## config.mk

```make
export PLATFORM = asap7
export DESIGN_NAME = snake_head_stepper
export DESIGN_NICKNAME = d
export VERILOG_FILES = /design/src/rtl/snake_head_stepper.sv
export SDC_FILE = /design/constraint.sdc
export NUM_CORES = 1
export LEC_CHECK = 0
export ABC_AREA = 1
export BUFFER_PORTS_ARGS = -buffer_cell BUFx2_ASAP7_75t_R
export CAP_MARGIN = 20
export CORE_MARGIN = 1.2
export CORE_UTILIZATION = 39
export CORNER = BC
export DETAILED_ROUTE_END_ITERATION = 10
export PLACE_DENSITY = 0.62
export SLEW_MARGIN = 40
export SYNTH_ARGS = -nofsm -noshare
export SYNTH_HDL_FRONTEND = slang
export SYNTH_SLANG_ARGS = --single-unit
```

## constraint.sdc

```tcl
# times in ps, capacitances in fF
create_clock -name clk -period 280 [get_ports clk]
set_input_delay 42 -clock clk [delete_from_list [all_inputs] [get_ports clk]]
set_output_delay 42 -clock clk [all_outputs]
set_load 1 [all_outputs]
```

## src/rtl/snake_head_stepper.sv

```systemverilog
// snake_head_stepper: per-player movement stage for the snake game.
// Produces one validated head step per game tick over valid/ready.
module snake_head_stepper #(
    parameter int unsigned GRID_W    = 40,
    parameter int unsigned GRID_H    = 30,
    parameter int unsigned XW        = 6,
    parameter int unsigned YW        = 5,
    parameter int unsigned TICK_DIV  = 2517500,
    parameter int unsigned START_X   = 30,
    parameter int unsigned START_Y   = 15,
    parameter logic [1:0]  START_DIR = 2'b11,
    parameter bit          WRAP      = 1'b1
) (
    input  logic          clk,
    input  logic          rst_n,
    input  logic          run,
    input  logic          restart,
    input  logic [1:0]    dir_in,
    output logic [1:0]    cur_dir,
    output logic [XW-1:0] head_x,
    output logic [YW-1:0] head_y,
    output logic [XW-1:0] next_x,
    output logic [YW-1:0] next_y,
    output logic          step_valid,
    input  logic          step_ready,
    output logic          wall_hit
);

    localparam int unsigned CW = $clog2(TICK_DIV);

    localparam logic [CW-1:0] CNT_MAX = CW'(TICK_DIV - 1);
    localparam logic [XW-1:0] X_MAX   = XW'(GRID_W - 1);
    localparam logic [YW-1:0] Y_MAX   = YW'(GRID_H - 1);
    localparam logic [XW-1:0] X_START = XW'(START_X);
    localparam logic [YW-1:0] Y_START = YW'(START_Y);

    localparam logic [1:0] DIR_UP    = 2'b00;
    localparam logic [1:0] DIR_RIGHT = 2'b01;
    localparam logic [1:0] DIR_DOWN  = 2'b10;
    localparam logic [1:0] DIR_LEFT  = 2'b11;

    localparam logic [1:0] S_IDLE  = 2'd0;
    localparam logic [1:0] S_WAIT  = 2'd1;
    localparam logic [1:0] S_VALID = 2'd2;
    localparam logic [1:0] S_DEAD  = 2'd3;

    logic [1:0]    state_q, state_d;
    logic [CW-1:0] cnt_q, cnt_d;
    logic [1:0]    cur_dir_q, cur_dir_d;
    logic [XW-1:0] head_x_q, head_x_d;
    logic [YW-1:0] head_y_q, head_y_d;
    logic [XW-1:0] next_x_q, next_x_d;
    logic [YW-1:0] next_y_q, next_y_d;
    logic          valid_q, valid_d;
    logic          wall_q, wall_d;

    logic          reversal;
    logic [1:0]    step_dir;
    logic          at_edge;
    logic [XW-1:0] mv_x;
    logic [YW-1:0] mv_y;

    // Candidate step: filter 180-degree reversals, then move with bounded wrap.
    always_comb begin
        reversal = ((dir_in ^ cur_dir_q) == 2'b10);
        step_dir = reversal ? cur_dir_q : dir_in;
        at_edge  = 1'b0;
        mv_x     = head_x_q;
        mv_y     = head_y_q;
        case (step_dir)
            DIR_UP: begin
                at_edge = (head_y_q == '0);
                mv_y    = at_edge ? Y_MAX : head_y_q - YW'(1);
            end
            DIR_RIGHT: begin
                at_edge = (head_x_q == X_MAX);
                mv_x    = at_edge ? '0 : head_x_q + XW'(1);
            end
            DIR_DOWN: begin
                at_edge = (head_y_q == Y_MAX);
                mv_y    = at_edge ? '0 : head_y_q + YW'(1);
            end
            default: begin
                at_edge = (head_x_q == '0);
                mv_x    = at_edge ? X_MAX : head_x_q - XW'(1);
            end
        endcase
    end

    // Tick/handshake FSM; restart overrides everything.
    always_comb begin
        state_d   = state_q;
        cnt_d     = cnt_q;
        cur_dir_d = cur_dir_q;
        head_x_d  = head_x_q;
        head_y_d  = head_y_q;
        next_x_d  = next_x_q;
        next_y_d  = next_y_q;
        valid_d   = valid_q;
        wall_d    = wall_q;
        if (restart) begin
            state_d   = S_IDLE;
            cnt_d     = '0;
            cur_dir_d = START_DIR;
            head_x_d  = X_START;
            head_y_d  = Y_START;
            next_x_d  = X_START;
            next_y_d  = Y_START;
            valid_d   = 1'b0;
            wall_d    = 1'b0;
        end else begin
            case (state_q)
                S_IDLE: begin
                    cnt_d = '0;
                    if (run) begin
                        state_d = S_WAIT;
                    end
                end
                S_WAIT: begin
                    if (!run) begin
                        state_d = S_IDLE;
                        cnt_d   = '0;
                    end else if (cnt_q == CNT_MAX) begin
                        cnt_d     = '0;
                        cur_dir_d = step_dir;
                        if (at_edge && !WRAP) begin
                            wall_d  = 1'b1;
                            state_d = S_DEAD;
                        end else begin
                            next_x_d = mv_x;
                            next_y_d = mv_y;
                            valid_d  = 1'b1;
                            state_d  = S_VALID;
                        end
                    end else begin
                        cnt_d = cnt_q + CW'(1);
                    end
                end
                S_VALID: begin
                    if (step_ready) begin
                        head_x_d = next_x_q;
                        head_y_d = next_y_q;
                        valid_d  = 1'b0;
                        state_d  = run ? S_WAIT : S_IDLE;
                    end
                end
                default: begin
                    state_d = S_DEAD;
                end
            endcase
        end
    end

    // State registers with asynchronous reset to the start position.
    always_ff @(posedge clk or negedge rst_n) begin
        if (!rst_n) begin
            state_q   <= S_IDLE;
            cnt_q     <= '0;
            cur_dir_q <= START_DIR;
            head_x_q  <= X_START;
            head_y_q  <= Y_START;
            next_x_q  <= X_START;
            next_y_q  <= Y_START;
            valid_q   <= 1'b0;
            wall_q    <= 1'b0;
        end else begin
            state_q   <= state_d;
            cnt_q     <= cnt_d;
            cur_dir_q <= cur_dir_d;
            head_x_q  <= head_x_d;
            head_y_q  <= head_y_d;
            next_x_q  <= next_x_d;
            next_y_q  <= next_y_d;
            valid_q   <= valid_d;
            wall_q    <= wall_d;
        end
    end

    assign cur_dir    = cur_dir_q;
    assign head_x     = head_x_q;
    assign head_y     = head_y_q;
    assign next_x     = next_x_q;
    assign next_y     = next_y_q;
    assign step_valid = valid_q;
    assign wall_hit   = wall_q;

endmodule

```

# == Word level (Yosys, flattened, before mapping) ==
# Cells that the tools add are included.
# classes
n_addsub,5
mul,0
div,0
magnitude_cmp,0
eq_ne,13
shifts,0
n_mux,41
bitwise_logic,1
n_reduce_logical,16
# op_table
operator,count
two-way mux 22 bit,3
two-way mux 6 bit,9
two-way mux 5 bit,9
one-hot mux 22 bit (2 select lines),1
adder 22 x 1 -> 22 bit (second input constant),1
equality test 22 bit (second input constant),1
two-way mux 2 bit,10
inequality test 3 bit (second input constant),4
one-hot mux 6 bit (2 select lines),1
one-hot mux 5 bit (2 select lines),1
nonzero test 2 bit,5
adder 6 x 1 -> 6 bit (second input constant),1
equality test 2 bit (second input constant),3
equality test 6 bit (second input constant),1
logical NOT 6 bit,1
one-hot mux 2 bit (3 select lines),1
AND reduction 3 bit,2
nonzero test 3 bit,2
subtractor 6 x 1 -> 6 bit (second input constant),1
adder 5 x 1 -> 5 bit (second input constant),1
equality test 5 bit (second input constant),1
logical NOT 5 bit,1
two-way mux 1 bit,5
subtractor 5 x 1 -> 5 bit (second input constant),1
other kinds (8),10
# totals
regBits,49
latch_bits,0
mem_bits_rw,0
romBits,0
in_bits,7
wordCells,84
n_memories,0

# == Longest topological paths before layout ==
# Gate-level depths: netlist of the first run.
# logic_depth
depth_word,10
depth_mapped,10
mapped_depth_nobuf,9

# == Least setup slack after synthesis of the first run ==
# Ideal clock, no wire load.
# synth_path
path_kind,reg2reg
start,reg cnt_q[0]
end,reg cnt_q[19]
setup_time_ps,15.4
arrival_time_ps,193.1
t_required_ps,264.6
slack_ps,71.5
stages_incl_launch_ff,9
path_buffers,0
period_less_slack_ps,208.5
cell_sequence,DFFASRHQNx1 -> NOR2x2 -> NAND2x1 -> NOR2x1 -> NAND2x1 -> NOR2x2 -> NAND2x1 -> XOR2x2 -> OAI21x1
# synth_via
elab_chain_len,5
# synth_lines
element,line_no,text
start: declaration,48,"logic [CW-1:0] cnt_q, cnt_d;"
start signal: assignment,168,cnt_q <= cnt_d;
adder 22 x 1 -> 22 bit / equality test 22 bit (equally long branches),"136, 123",
two-way mux 22 bit (*),123,end else if (cnt_q == CNT_MAX) begin
two-way mux 22 bit (*),120,if (!run) begin
one-hot mux 22 bit (2 select lines) (*),112,case (state_q)
two-way mux 22 bit (*),101,if (restart) begin
# Mark *: on every way between the ends. The rest lies on a longest branch, timed or not.
# A chain may end at the register's enable or synchronous reset.

# == Worst setup path after layout of the first run ==
# layout_path
start,reg cnt_q[21]
end,"reg cur_dir_q[1], in the netlist cur_dir[1]"
# layout_via
elab_chain_len,3
# layout_lines
element,line_no,text
equality test 22 bit,123,
nonzero test 2 bit (no source line),-,
AND reduction 3 bit (no source line),-,
end signal: assignment,169,cur_dir_q <= cur_dir_d;
end: declaration,49,"logic [1:0] cur_dir_q, cur_dir_d;"
# No other way between the ends.

==> metrics.yaml, run 1 <==
drive_gt1_share_pct: 22.8
setup_viol: 0
finalClockSkew_ps: 3.74
max_freq_mhz: 4380
synthSimpleGateAreaFrac_pct: 28.3
cts_resized: 0
crit_path_end_kind: "register"
grt_max_degree: 33
dp_hpwl_um: 699
setup_slack_ps: 51.4
ctsRootBufferMaster: "BUFx4"
clk_latency_ps: 46
boundaryPins: 33
dp_slack_ps: 57.5
h-tree-depth: 2
vias_per_cell: 6.10
drv_cap: 0
power_density_mw_per_mm2: 10800
status: "completed"
synth_comb_area_leader: "simple AND/OR/NAND/NOR gates"
grt_pass1_vias: 3205
slew_viol_final: 0
ys.flop_type: "DFFASRHQNx1"
track_usage_pct: 6.20
max_stage_delay_ps: 54
clock-sinks: 49
path_buf_inv: 3
crit_type: "register to register"
regArea_um2: 18.6
yosysSeqAreaShare_pct: 36.7
drt_iter0_markers: 28
clkTransAtPathRegs_ps: 23
postCtsSetupBuffers: 0
synth_area_um2: 50.6
cts-buffers-inserted: 5
initial_utilization_pct: 40.3
overflow: 0
leakage_nw: 27.7
drt_pass1_iterations: 2
worstMarginPinSlew_ps: 129
synthTopCellsByCount: "54 x INVx1, 54 x NOR2x1, 49 x DFFASRHQNx1, 48 x NAND2x1, 28 x OAI21x1"
nets: 471
die_area_um2: 190
rsz0062_at_grt: "false"
drcViolationCount: 0
crit_required_ps: 313
multi_input_area_um2: 28.2
crit_family: "simple AND/OR/NAND/NOR gates"
rows: 41
routed_wl_um: 935
cts_buffer_depth: 2
synth_compound_area_share_pct: 19.2
setup_tns_ps: 0
portBuffers: 31
crit_fanout: 21
synth_xor_area_share_pct: 8.25
slew_headroom_pct: 59.8
ant_nets: 0
post-route-period-util_pct: 81.6
synth_fa_ha_area_share_pct: 0
cp.arrival_ps: 262
critPathSlowestCell: "DFFASRHQNx1"
cts_tree: "done"
gp_congestion: 0.512
ys_top_cells_by_area: "DFFASRHQNx1 37%, NOR2x1 9.3%, NAND2x1 8.3%, XOR2x2 7.3%, OAI21x1 6.5%"
yosys.area.top_type_share_pct: 36.7
fillCellCount: 688
yosysTopAreaCell: "DFFASRHQNx1"
yosys_warnings: 1
grt_pass1_wl_um: 1530
finalHoldViolCount: 0
hp-class: "input pin to asynchronous set/reset pin"
core_um2: 126
ir_worst_vdd_v: 0.00266
die_w_um: 13.8
die_h_um: 13.8
async_reset_ff_share_pct: 100
cp-start-kind: "register"
diodes: 0
syn_avg_cell_area_um2: 0.131
fin_crit_ps: 229
wl_per_cell_um: 1.71
syn_inst: 385
via_count: 3336
hold_buffers: 0
synth_cell_types: 26
crit_chain: "INVx1, NAND3x1, NOR2x1, INVx1, OAI21x1, NAND2x1, BUFx3, AND2x2, NOR2x1"
synth-seq-cells: 49
syn2layout_area_growth_pct: 14.0
[power by group]
group | switching, W | internal [W] | leakage [nW] | total (W)
registers | 0.0000198 | 0.000208 | 5.28 | 0.000228
clock network | 0.0000904 | 0.0000633 | 0.647 | 0.000154
logic | 0.000141 | 0.000100 | 21.8 | 0.000241
[routing by layer]
layer | vias to the layer above | global-route usage (%) | wire length [um]
M7 | - | 0 | 0
M6 | 0 | 0 | 0
M5 | 0 | 1.57 | 23
M4 | 27 | 1.84 | 56
M3 | 133 | 13.2 | 474
M2 | 1851 | 13.4 | 380
M1 | 1325 | - | -
[cell families after synthesis]
logic type                Yosys count
AOI/OAI and AO/OA                  88
xor gates and xnor gates           26
buffers and inverters              71
DFF                                49
other                               2
and+or+nand+nor                   149
[layout make-up]
class	count	share of cell area, %
multi-input combinational	263	48.9
sequential	49	32.2
timing repair buffer	39	5.14
inverter	56	4.30
tap	82	4.15
tie	50	3.79
clock buffer	6	1.19
clock inverter	2	0.278
[flip-flops by register name, summed over array words and instances (netlist names)]
name / flops
step_valid: 1
next_x: 6
cnt_q: 22
head_x: 6
cur_dir: 2
state_q: 2
next_y: 5
head_y: 5
[worst paths after layout]
path,start,end,slack [ps],cells after the start
worst max register to register,cnt_q[21]$_DFFE_PN0P_,cur_dir[1]$_DFFE_PN1P_,51,9
worst max-delay path,cnt_q[21]$_DFFE_PN0P_,cur_dir[1]$_DFFE_PN1P_,51,9
max in group asynchronous,rst_n,cnt_q[19]$_DFFE_PN0P_,191,2
worst min-delay path,rst_n,cnt_q[5]$_DFFE_PN0P_,19,1
worst min register to register,step_valid$_DFFE_PN0P_,step_valid$_DFFE_PN0P_,40,1
min in group clk,run,state_q[1]$_DFFE_PN0P_,26,4
[placed cells by master (no fill, tap or decap), types with 9 or more instances in the layout]
cell type,Yosys,routed
INVx1,54,54
NOR2x1,54,54
DFFASRHQNx1,49,49
TIEHIx1,1,49
NAND2x1,48,48
BUFx2,10,31
OAI21x1,28,28
AO21x1,25,25
XOR2x2,23,23
OA21x2,13,13
AOI21x1,13,13
AND2x2,11,11
AND3x1,9,9
[through the flow]
stage	std cells	utilization [%]	area (um2)	total power (W)	hold WS [ps]
2_1_floorplan	433	-	52.7	0.000428	16.2
3_3_place_gp	539	45.2	56.8	0.000476	39.4
3_5_place_dp	539	45.2	56.8	0.000477	39.0
4_1_cts	547	45.9	57.6	0.000630	18.7
5_1_grt	547	45.9	57.6	0.000650	19.2
6_report	547	45.9	57.6	0.000623	19.0
Note: power is estimated with default switching activity, not from simulation.
==> run 2: changes to the inputs <==
--- a/config.mk
+++ b/config.mk
@@ -12,7 +12,7 @@
 export CORE_UTILIZATION = 39
 export CORNER = BC
 export DETAILED_ROUTE_END_ITERATION = 10
-export PLACE_DENSITY = 0.62
+export PLACE_DENSITY = 0.64
 export SLEW_MARGIN = 40
 export SYNTH_ARGS = -nofsm -noshare
 export SYNTH_HDL_FRONTEND = slang
==> constraint.sdc (replaced) <==
# times in ps, capacitances in fF
create_clock -name clk -period 190 [get_ports clk]
set_input_delay 28.5 -clock clk [delete_from_list [all_inputs] [get_ports clk]]
set_output_delay 28.5 -clock clk [all_outputs]
set_load 1 [all_outputs]
==> metrics.yaml, run 2 (synthesized netlist as in run 1, its figures left out) <==
ant_nets: 0
r2r_end: "cnt_q[9]$_DFFE_PN0P_"
initial_utilization_pct: 40.3
crit_required_ps: 220
grt_max_degree: 50
hold_slack_ps: 13.8
wl_m3_um: 530
crit_start: "cnt_q[3]$_DFFE_PN0P_"
crit_path_end_kind: "register"
post-route-period-util_pct: 104
fillCellCount: 659
die_w_um: 13.8
wl_m4_um: 53
h-tree-depth: 2
layout_commonest_cell: "BUFx3"
wl_per_cell_um: 1.62
cts_tree: "done"
crit_type: "register to register"
leakage_nw: 36.6
routed_wl_um: 979
boundaryPins: 33
grt_pass1_wl_um: 1630
drv_cap: 0
rows: 41
via_count: 3554
m2_length_um: 378
rr_startpoint: "cnt_q[3]$_DFFE_PN0P_"
top_register: "cnt_q"
vias_per_cell: 5.86
status: "finished, violations left"
clock-sinks: 49
ir_worst_vdd_v: 0.00511
clkTransAtPathRegs_ps: 20
largest_reg_flops: 22
fin_crit_ps: 197
cp-endpoint: "cnt_q[9]$_DFFE_PN0P_"
nets: 531
drcViolationCount: 0
finalHoldViolCount: 0
setup_viol: 31
setup_slack_ps: -6.73
cp.arrival_ps: 227
ff2ff_path_depth: 8
overflow: 0
die_area_um2: 190
r2r_slack_ps: -7
hp-class: "input pin to asynchronous set/reset pin"
final_cell_mix: "61 x BUFx3, 53 x INVx1, 52 x NOR2x1"
regArea_um2: 18.6
drive_gt1_share_pct: 34.5
cts_buffer_depth: 2
multi_input_area_um2: 29.3
ctsRootBufferMaster: "BUFx4"
diodes: 0
slew_viol_final: 0
violations: "setup timing"
gp_congestion: 0.567
die_h_um: 13.8
core_um2: 126
crit_fanout: 5
track_usage_pct: 6.54
finalClockSkew_ps: 2.97
drt_pass1_iterations: 2
cts-buffers-inserted: 5
drt_iter0_markers: 89
cp-start-kind: "register"
total_power_w: 0.000960
slew_headroom_pct: 76.0
syn2layout_area_growth_pct: 26.9
rsz0062_at_grt: "true"
max_freq_mhz: 5080
worstMarginPinSlew_ps: 76.9
dp_hpwl_um: 757
portBuffers: 31
power_density_mw_per_mm2: 15000
grt_pass1_vias: 3487
clk_latency_ps: 44
==> run 2: cell count changes in the layout (fill, tap and decap cells not counted), moves of 2 or more <==
cell / change
AND2x4: +2
BUFx3: +53
NAND2x1: -13
AND2x2: -2
NOR2x2: +3
BUFx2: +2
BUFx6f: +5
NAND2x2: +13
NOR2x1: -2
==> run 2: power breakdown <==
| part | leakage, nW | internal [W] | switching [W] |
|---|---|---|---|
| sequential | 5.28 | 0.000307 | 0.0000234 |
| clock | 0.576 | 0.0000939 | 0.000122 |
| combinational | 30.7 | 0.000180 | 0.000233 |
==> run 2: how the worst min path moves through the flow <==
stage                     startpoint                     end  slack (ps)  depth (start not counted)
2_1_floorplan                  rst_n  cur_dir[0]$_DFFE_PN1P_           3                          0
3_3_place_gp   next_x[0]$_DFFE_PN0P_   next_x[0]$_DFFE_PN0P_          39                          1
3_5_place_dp   next_x[0]$_DFFE_PN0P_   next_x[0]$_DFFE_PN0P_          39                          1
4_1_cts                        rst_n   head_x[0]$_DFFE_PN0P_           2                          2
5_1_grt                        rst_n   head_x[0]$_DFFE_PN0P_          11                          3
6_report                       rst_n   next_y[4]$_DFFE_PN0P_          14                          3
==> run 2: repair_timing <==
item                                    CTS  global route
hold buffers                              0             1
gates resized for setup                  14             3
hold endpoints to repair                  0             1
endpoints found under the setup margin   33            36
pin swaps                                15             8
setup buffers                             9             3
cloned                                    2             0
==> run 2: stage by stage <==
stage / worst slack, ps / area, um2 / cells / setup TNS, ps / util [%]
after CTS: -2.91 / 63.7 / 602 / -25.2 / 50.7
final: -6.73 / 64.2 / 606 / -109 / 51.1
after global routing: -11.2 / 64.2 / 606 / -305 / 51.1
after global placement: -4.86 / 61.4 / 584 / -57.4 / 48.9
after detailed placement: -8.02 / 61.4 / 584 / -139 / 48.9
after floorplan: -13.6 / 53.3 / 433 / -334 / -
==> run 2: cell type report <==
type / instances / share of cell area, %
Tap cell: 82 / 3.73
Timing Repair Buffer: 98 / 13.1
Tie cell: 50 / 3.41
Clock buffer: 7 / 1.18
Inverter: 56 / 3.93
Multi-Input combinational cell: 264 / 45.7
Sequential cell: 49 / 28.9
==> run 2: worst max-delay path, cell delays in order (launching register included) <==
cell and delay, ps:
DFFASRHQNx1 53, NOR2x1 14, NAND2x1 10, NOR2x1 12
NAND2x1 14, OAI21x1 18, NOR2x2 23, NOR2x2 21
NOR3x1 13
==> run 2: per-layer routing <==
layer | part of all wire (%) | track usage (%)
M4 | 5.4 | 1.88
M5 | 1.7 | 1.34
M6 | 0 | 0
M7 | 0 | 0
M3 | 54 | 14.6
M2 | 39 | 13.7
==> run 3: changes to the inputs <==
--- a/config.mk
+++ b/config.mk
@@ -13,6 +13,7 @@
 export CORNER = BC
 export DETAILED_ROUTE_END_ITERATION = 10
 export PLACE_DENSITY = 0.64
+export SKIP_LAST_GASP = 1
 export SLEW_MARGIN = 40
 export SYNTH_ARGS = -nofsm -noshare
 export SYNTH_HDL_FRONTEND = slang
==> constraint.sdc (replaced) <==
# times in ps, capacitances in fF
create_clock -name clk -period 180 [get_ports clk]
set_input_delay 27 -clock clk [delete_from_list [all_inputs] [get_ports clk]]
set_output_delay 27 -clock clk [all_outputs]
set_load 1 [all_outputs]
==> metrics.yaml, run 3 (synthesized netlist as in run 1, its figures left out) <==
routed_wl_um: 1000
syn2layout_area_growth_pct: 30.0
crit_fanout: 5
setup_viol: 36
p_sw_share_pct: 39.7
wl_per_cell_um: 1.61
die_area_um2: 190
boundaryPins: 33
r2r_end: "cnt_q[14]$_DFFE_PN0P_"
drcViolationCount: 0
final_cell_mix: "70 x BUFx3, 54 x NOR2x1, 53 x INVx1"
p_clk_share_pct: 22.8
crit_family: "simple AND/OR/NAND/NOR gates"
layout_commonest_cell: "BUFx3"
drv_cap: 0
leakage_nw: 38.4
r2r_slack_ps: -18
ff2ff_path_depth: 8
die_h_um: 13.8
core_um2: 126
ir_worst_vdd_v: 0.00485
status: "finished, violations left"
rsz0062_at_grt: "true"
cp.arrival_ps: 230
cts_buffer_depth: 2
clkTransAtPathRegs_ps: 22
clock-sinks: 49
post-route-period-util_pct: 110
overflow: 0
diodes: 0
slew_headroom_pct: 64.2
top_register: "cnt_q"
cp-start-kind: "register"
crit_path_end_kind: "register"
grt_pass1_wl_um: 1690
nets: 546
grt_max_degree: 28
cts-buffers-inserted: 5
fin_util_pct: 52.4
drt_iter0_markers: 71
ctsRootBufferMaster: "BUFx4"
p_sw_w: 0.000415
stdcell_area_um2: 65.8
worstMarginPinSlew_ps: 115
largest_reg_flops: 22
via_count: 3742
use_m3_pct: 14.8
power_density_mw_per_mm2: 15900
setup_tns_ps: -510
use_m4_pct: 1.88
crit_chain: "NOR2x1, NAND2x1, NOR2x1, INVx1, OAI21x1, NOR2x2, NOR2x2, NOR2x1"
fillCellCount: 667
clk_latency_ps: 45
max_freq_mhz: 5040
rr_startpoint: "cnt_q[5]$_DFFE_PN0P_"
hp-class: "input pin to asynchronous set/reset pin"
finalHoldViolCount: 0
p_int_w: 0.000632
p_comb_share_pct: 44.2
drive_gt1_share_pct: 36.3
max_stage_delay_ps: 47
ant_nets: 0
use_m2_pct: 14.6
fin_crit_ps: 198
placed_cell_area_um2: 63.2
crit_required_ps: 211
cts_tree: "done"
setup_slack_ps: -18.4
top_usage_layer: "M3"
die_w_um: 13.8
slew_viol_final: 0
portBuffers: 31
vias_per_cell: 6.02
path_buf_inv: 1
crit_type: "register to register"
critPathSlowestCell: "DFFASRHQNx1"
finalClockSkew_ps: 3.58
dp_hpwl_um: 786
initial_utilization_pct: 40.3
seqPwrFrac_pct: 33.0
drt_pass1_iterations: 2
grt_pass1_vias: 3669
dp_slack_ps: -15.6
rows: 41
h-tree-depth: 2
track_usage_pct: 6.74
crit_path_frequent_cell: "NOR2x1"
violations: "setup timing"
gp_congestion: 0.548
run 3: cell count changes in the layout (fill, tap and decap cells not counted), sizes merged:
cell  before  now
BUF      105  119
INV       56   58
run 3: area by class of cell:
class | count | area (um2) | share of cell area (%)
Clock buffer | 6 | 0.685 | 1.04
Clock inverter | 2 | 0.160 | 0.244
Inverter | 56 | 2.54 | 3.86
Multi-Input combinational cell | 264 | 29.2 | 44.3
Sequential cell | 49 | 18.6 | 28.2
Tap cell | 82 | 2.39 | 3.64
Tie cell | 50 | 2.19 | 3.33
Timing Repair Buffer | 113 | 10.1 | 15.3
run 3: what timing repair did:
| action | in CTS | in global routing |
|---|---|---|
| gates cloned | 1 | 1 |
| gates resized for setup | 5 | 14 |
| setup buffers | 6 | 2 |
| pin swaps | 3 | 16 |
| endpoints found under the hold margin | 0 | 3 |
| hold buffers | 0 | 1 |
| endpoints found under the setup margin | 36 | 36 |
run 3: worst max path at each step:
| stage | start | endpoint | slack, ps | cells after the start |
|---|---|---|---|---|
| floorplan | cnt_q[0]$_DFFE_PN0P_ | cnt_q[19]$_DFFE_PN0P_ | -24 | 8 |
| global placement | cnt_q[9]$_DFFE_PN0P_ | next_x[2]$_DFFE_PN1P_ | -13 | 9 |
| detailed placement | cnt_q[9]$_DFFE_PN0P_ | next_x[4]$_DFFE_PN1P_ | -16 | 9 |
| CTS | cnt_q[9]$_DFFE_PN0P_ | next_x[4]$_DFFE_PN1P_ | -18 | 9 |
| global route | cnt_q[18]$_DFFE_PN0P_ | cnt_q[9]$_DFFE_PN0P_ | -26 | 8 |
| finish | cnt_q[5]$_DFFE_PN0P_ | cnt_q[14]$_DFFE_PN0P_ | -18 | 8 |
run 3: worst register-to-register path: cells and delay by family, from the launching register on:
| family | cells | stage delay (ps) |
|---|---|---|
| DFF | 1 | 47 |
| buffers and inverters | 1 | 12 |
| and+or+nand+nor | 6 | 110 |
| AOI/OAI and AO/OA | 1 | 17 |
run 3: power by group through the flow:
stage	Sequential, W	Combinational [W]	Clock (W)
4_1_cts	0.000346	0.000456	0.000244
2_1_floorplan	0.000356	0.000328	0
6_report	0.000346	0.000463	0.000238
5_1_grt	0.000348	0.000486	0.000257
3_3_place_gp	0.000355	0.000448	0
3_5_place_dp	0.000355	0.000450	0
run 3: metrics by stage:
stage,hold WS [ps],cells,total power (W)
CTS,1.05,618,0.00105
global route,10.7,622,0.00109
floorplan,1.21,433,0.000684
detailed placement,39.3,603,0.000806
finish,11.6,622,0.00105
global placement,38.7,603,0.000802
run 3: per-layer routing:
metal  wire (um)  up-vias  part of all wire (%)
M1             -     1476                     -
M2           392     2115                    39
M3           531      132                    53
M4            61       19                   6.1
M5            19        0                   1.9
M6             0        0                     0
M7             0        -                     0
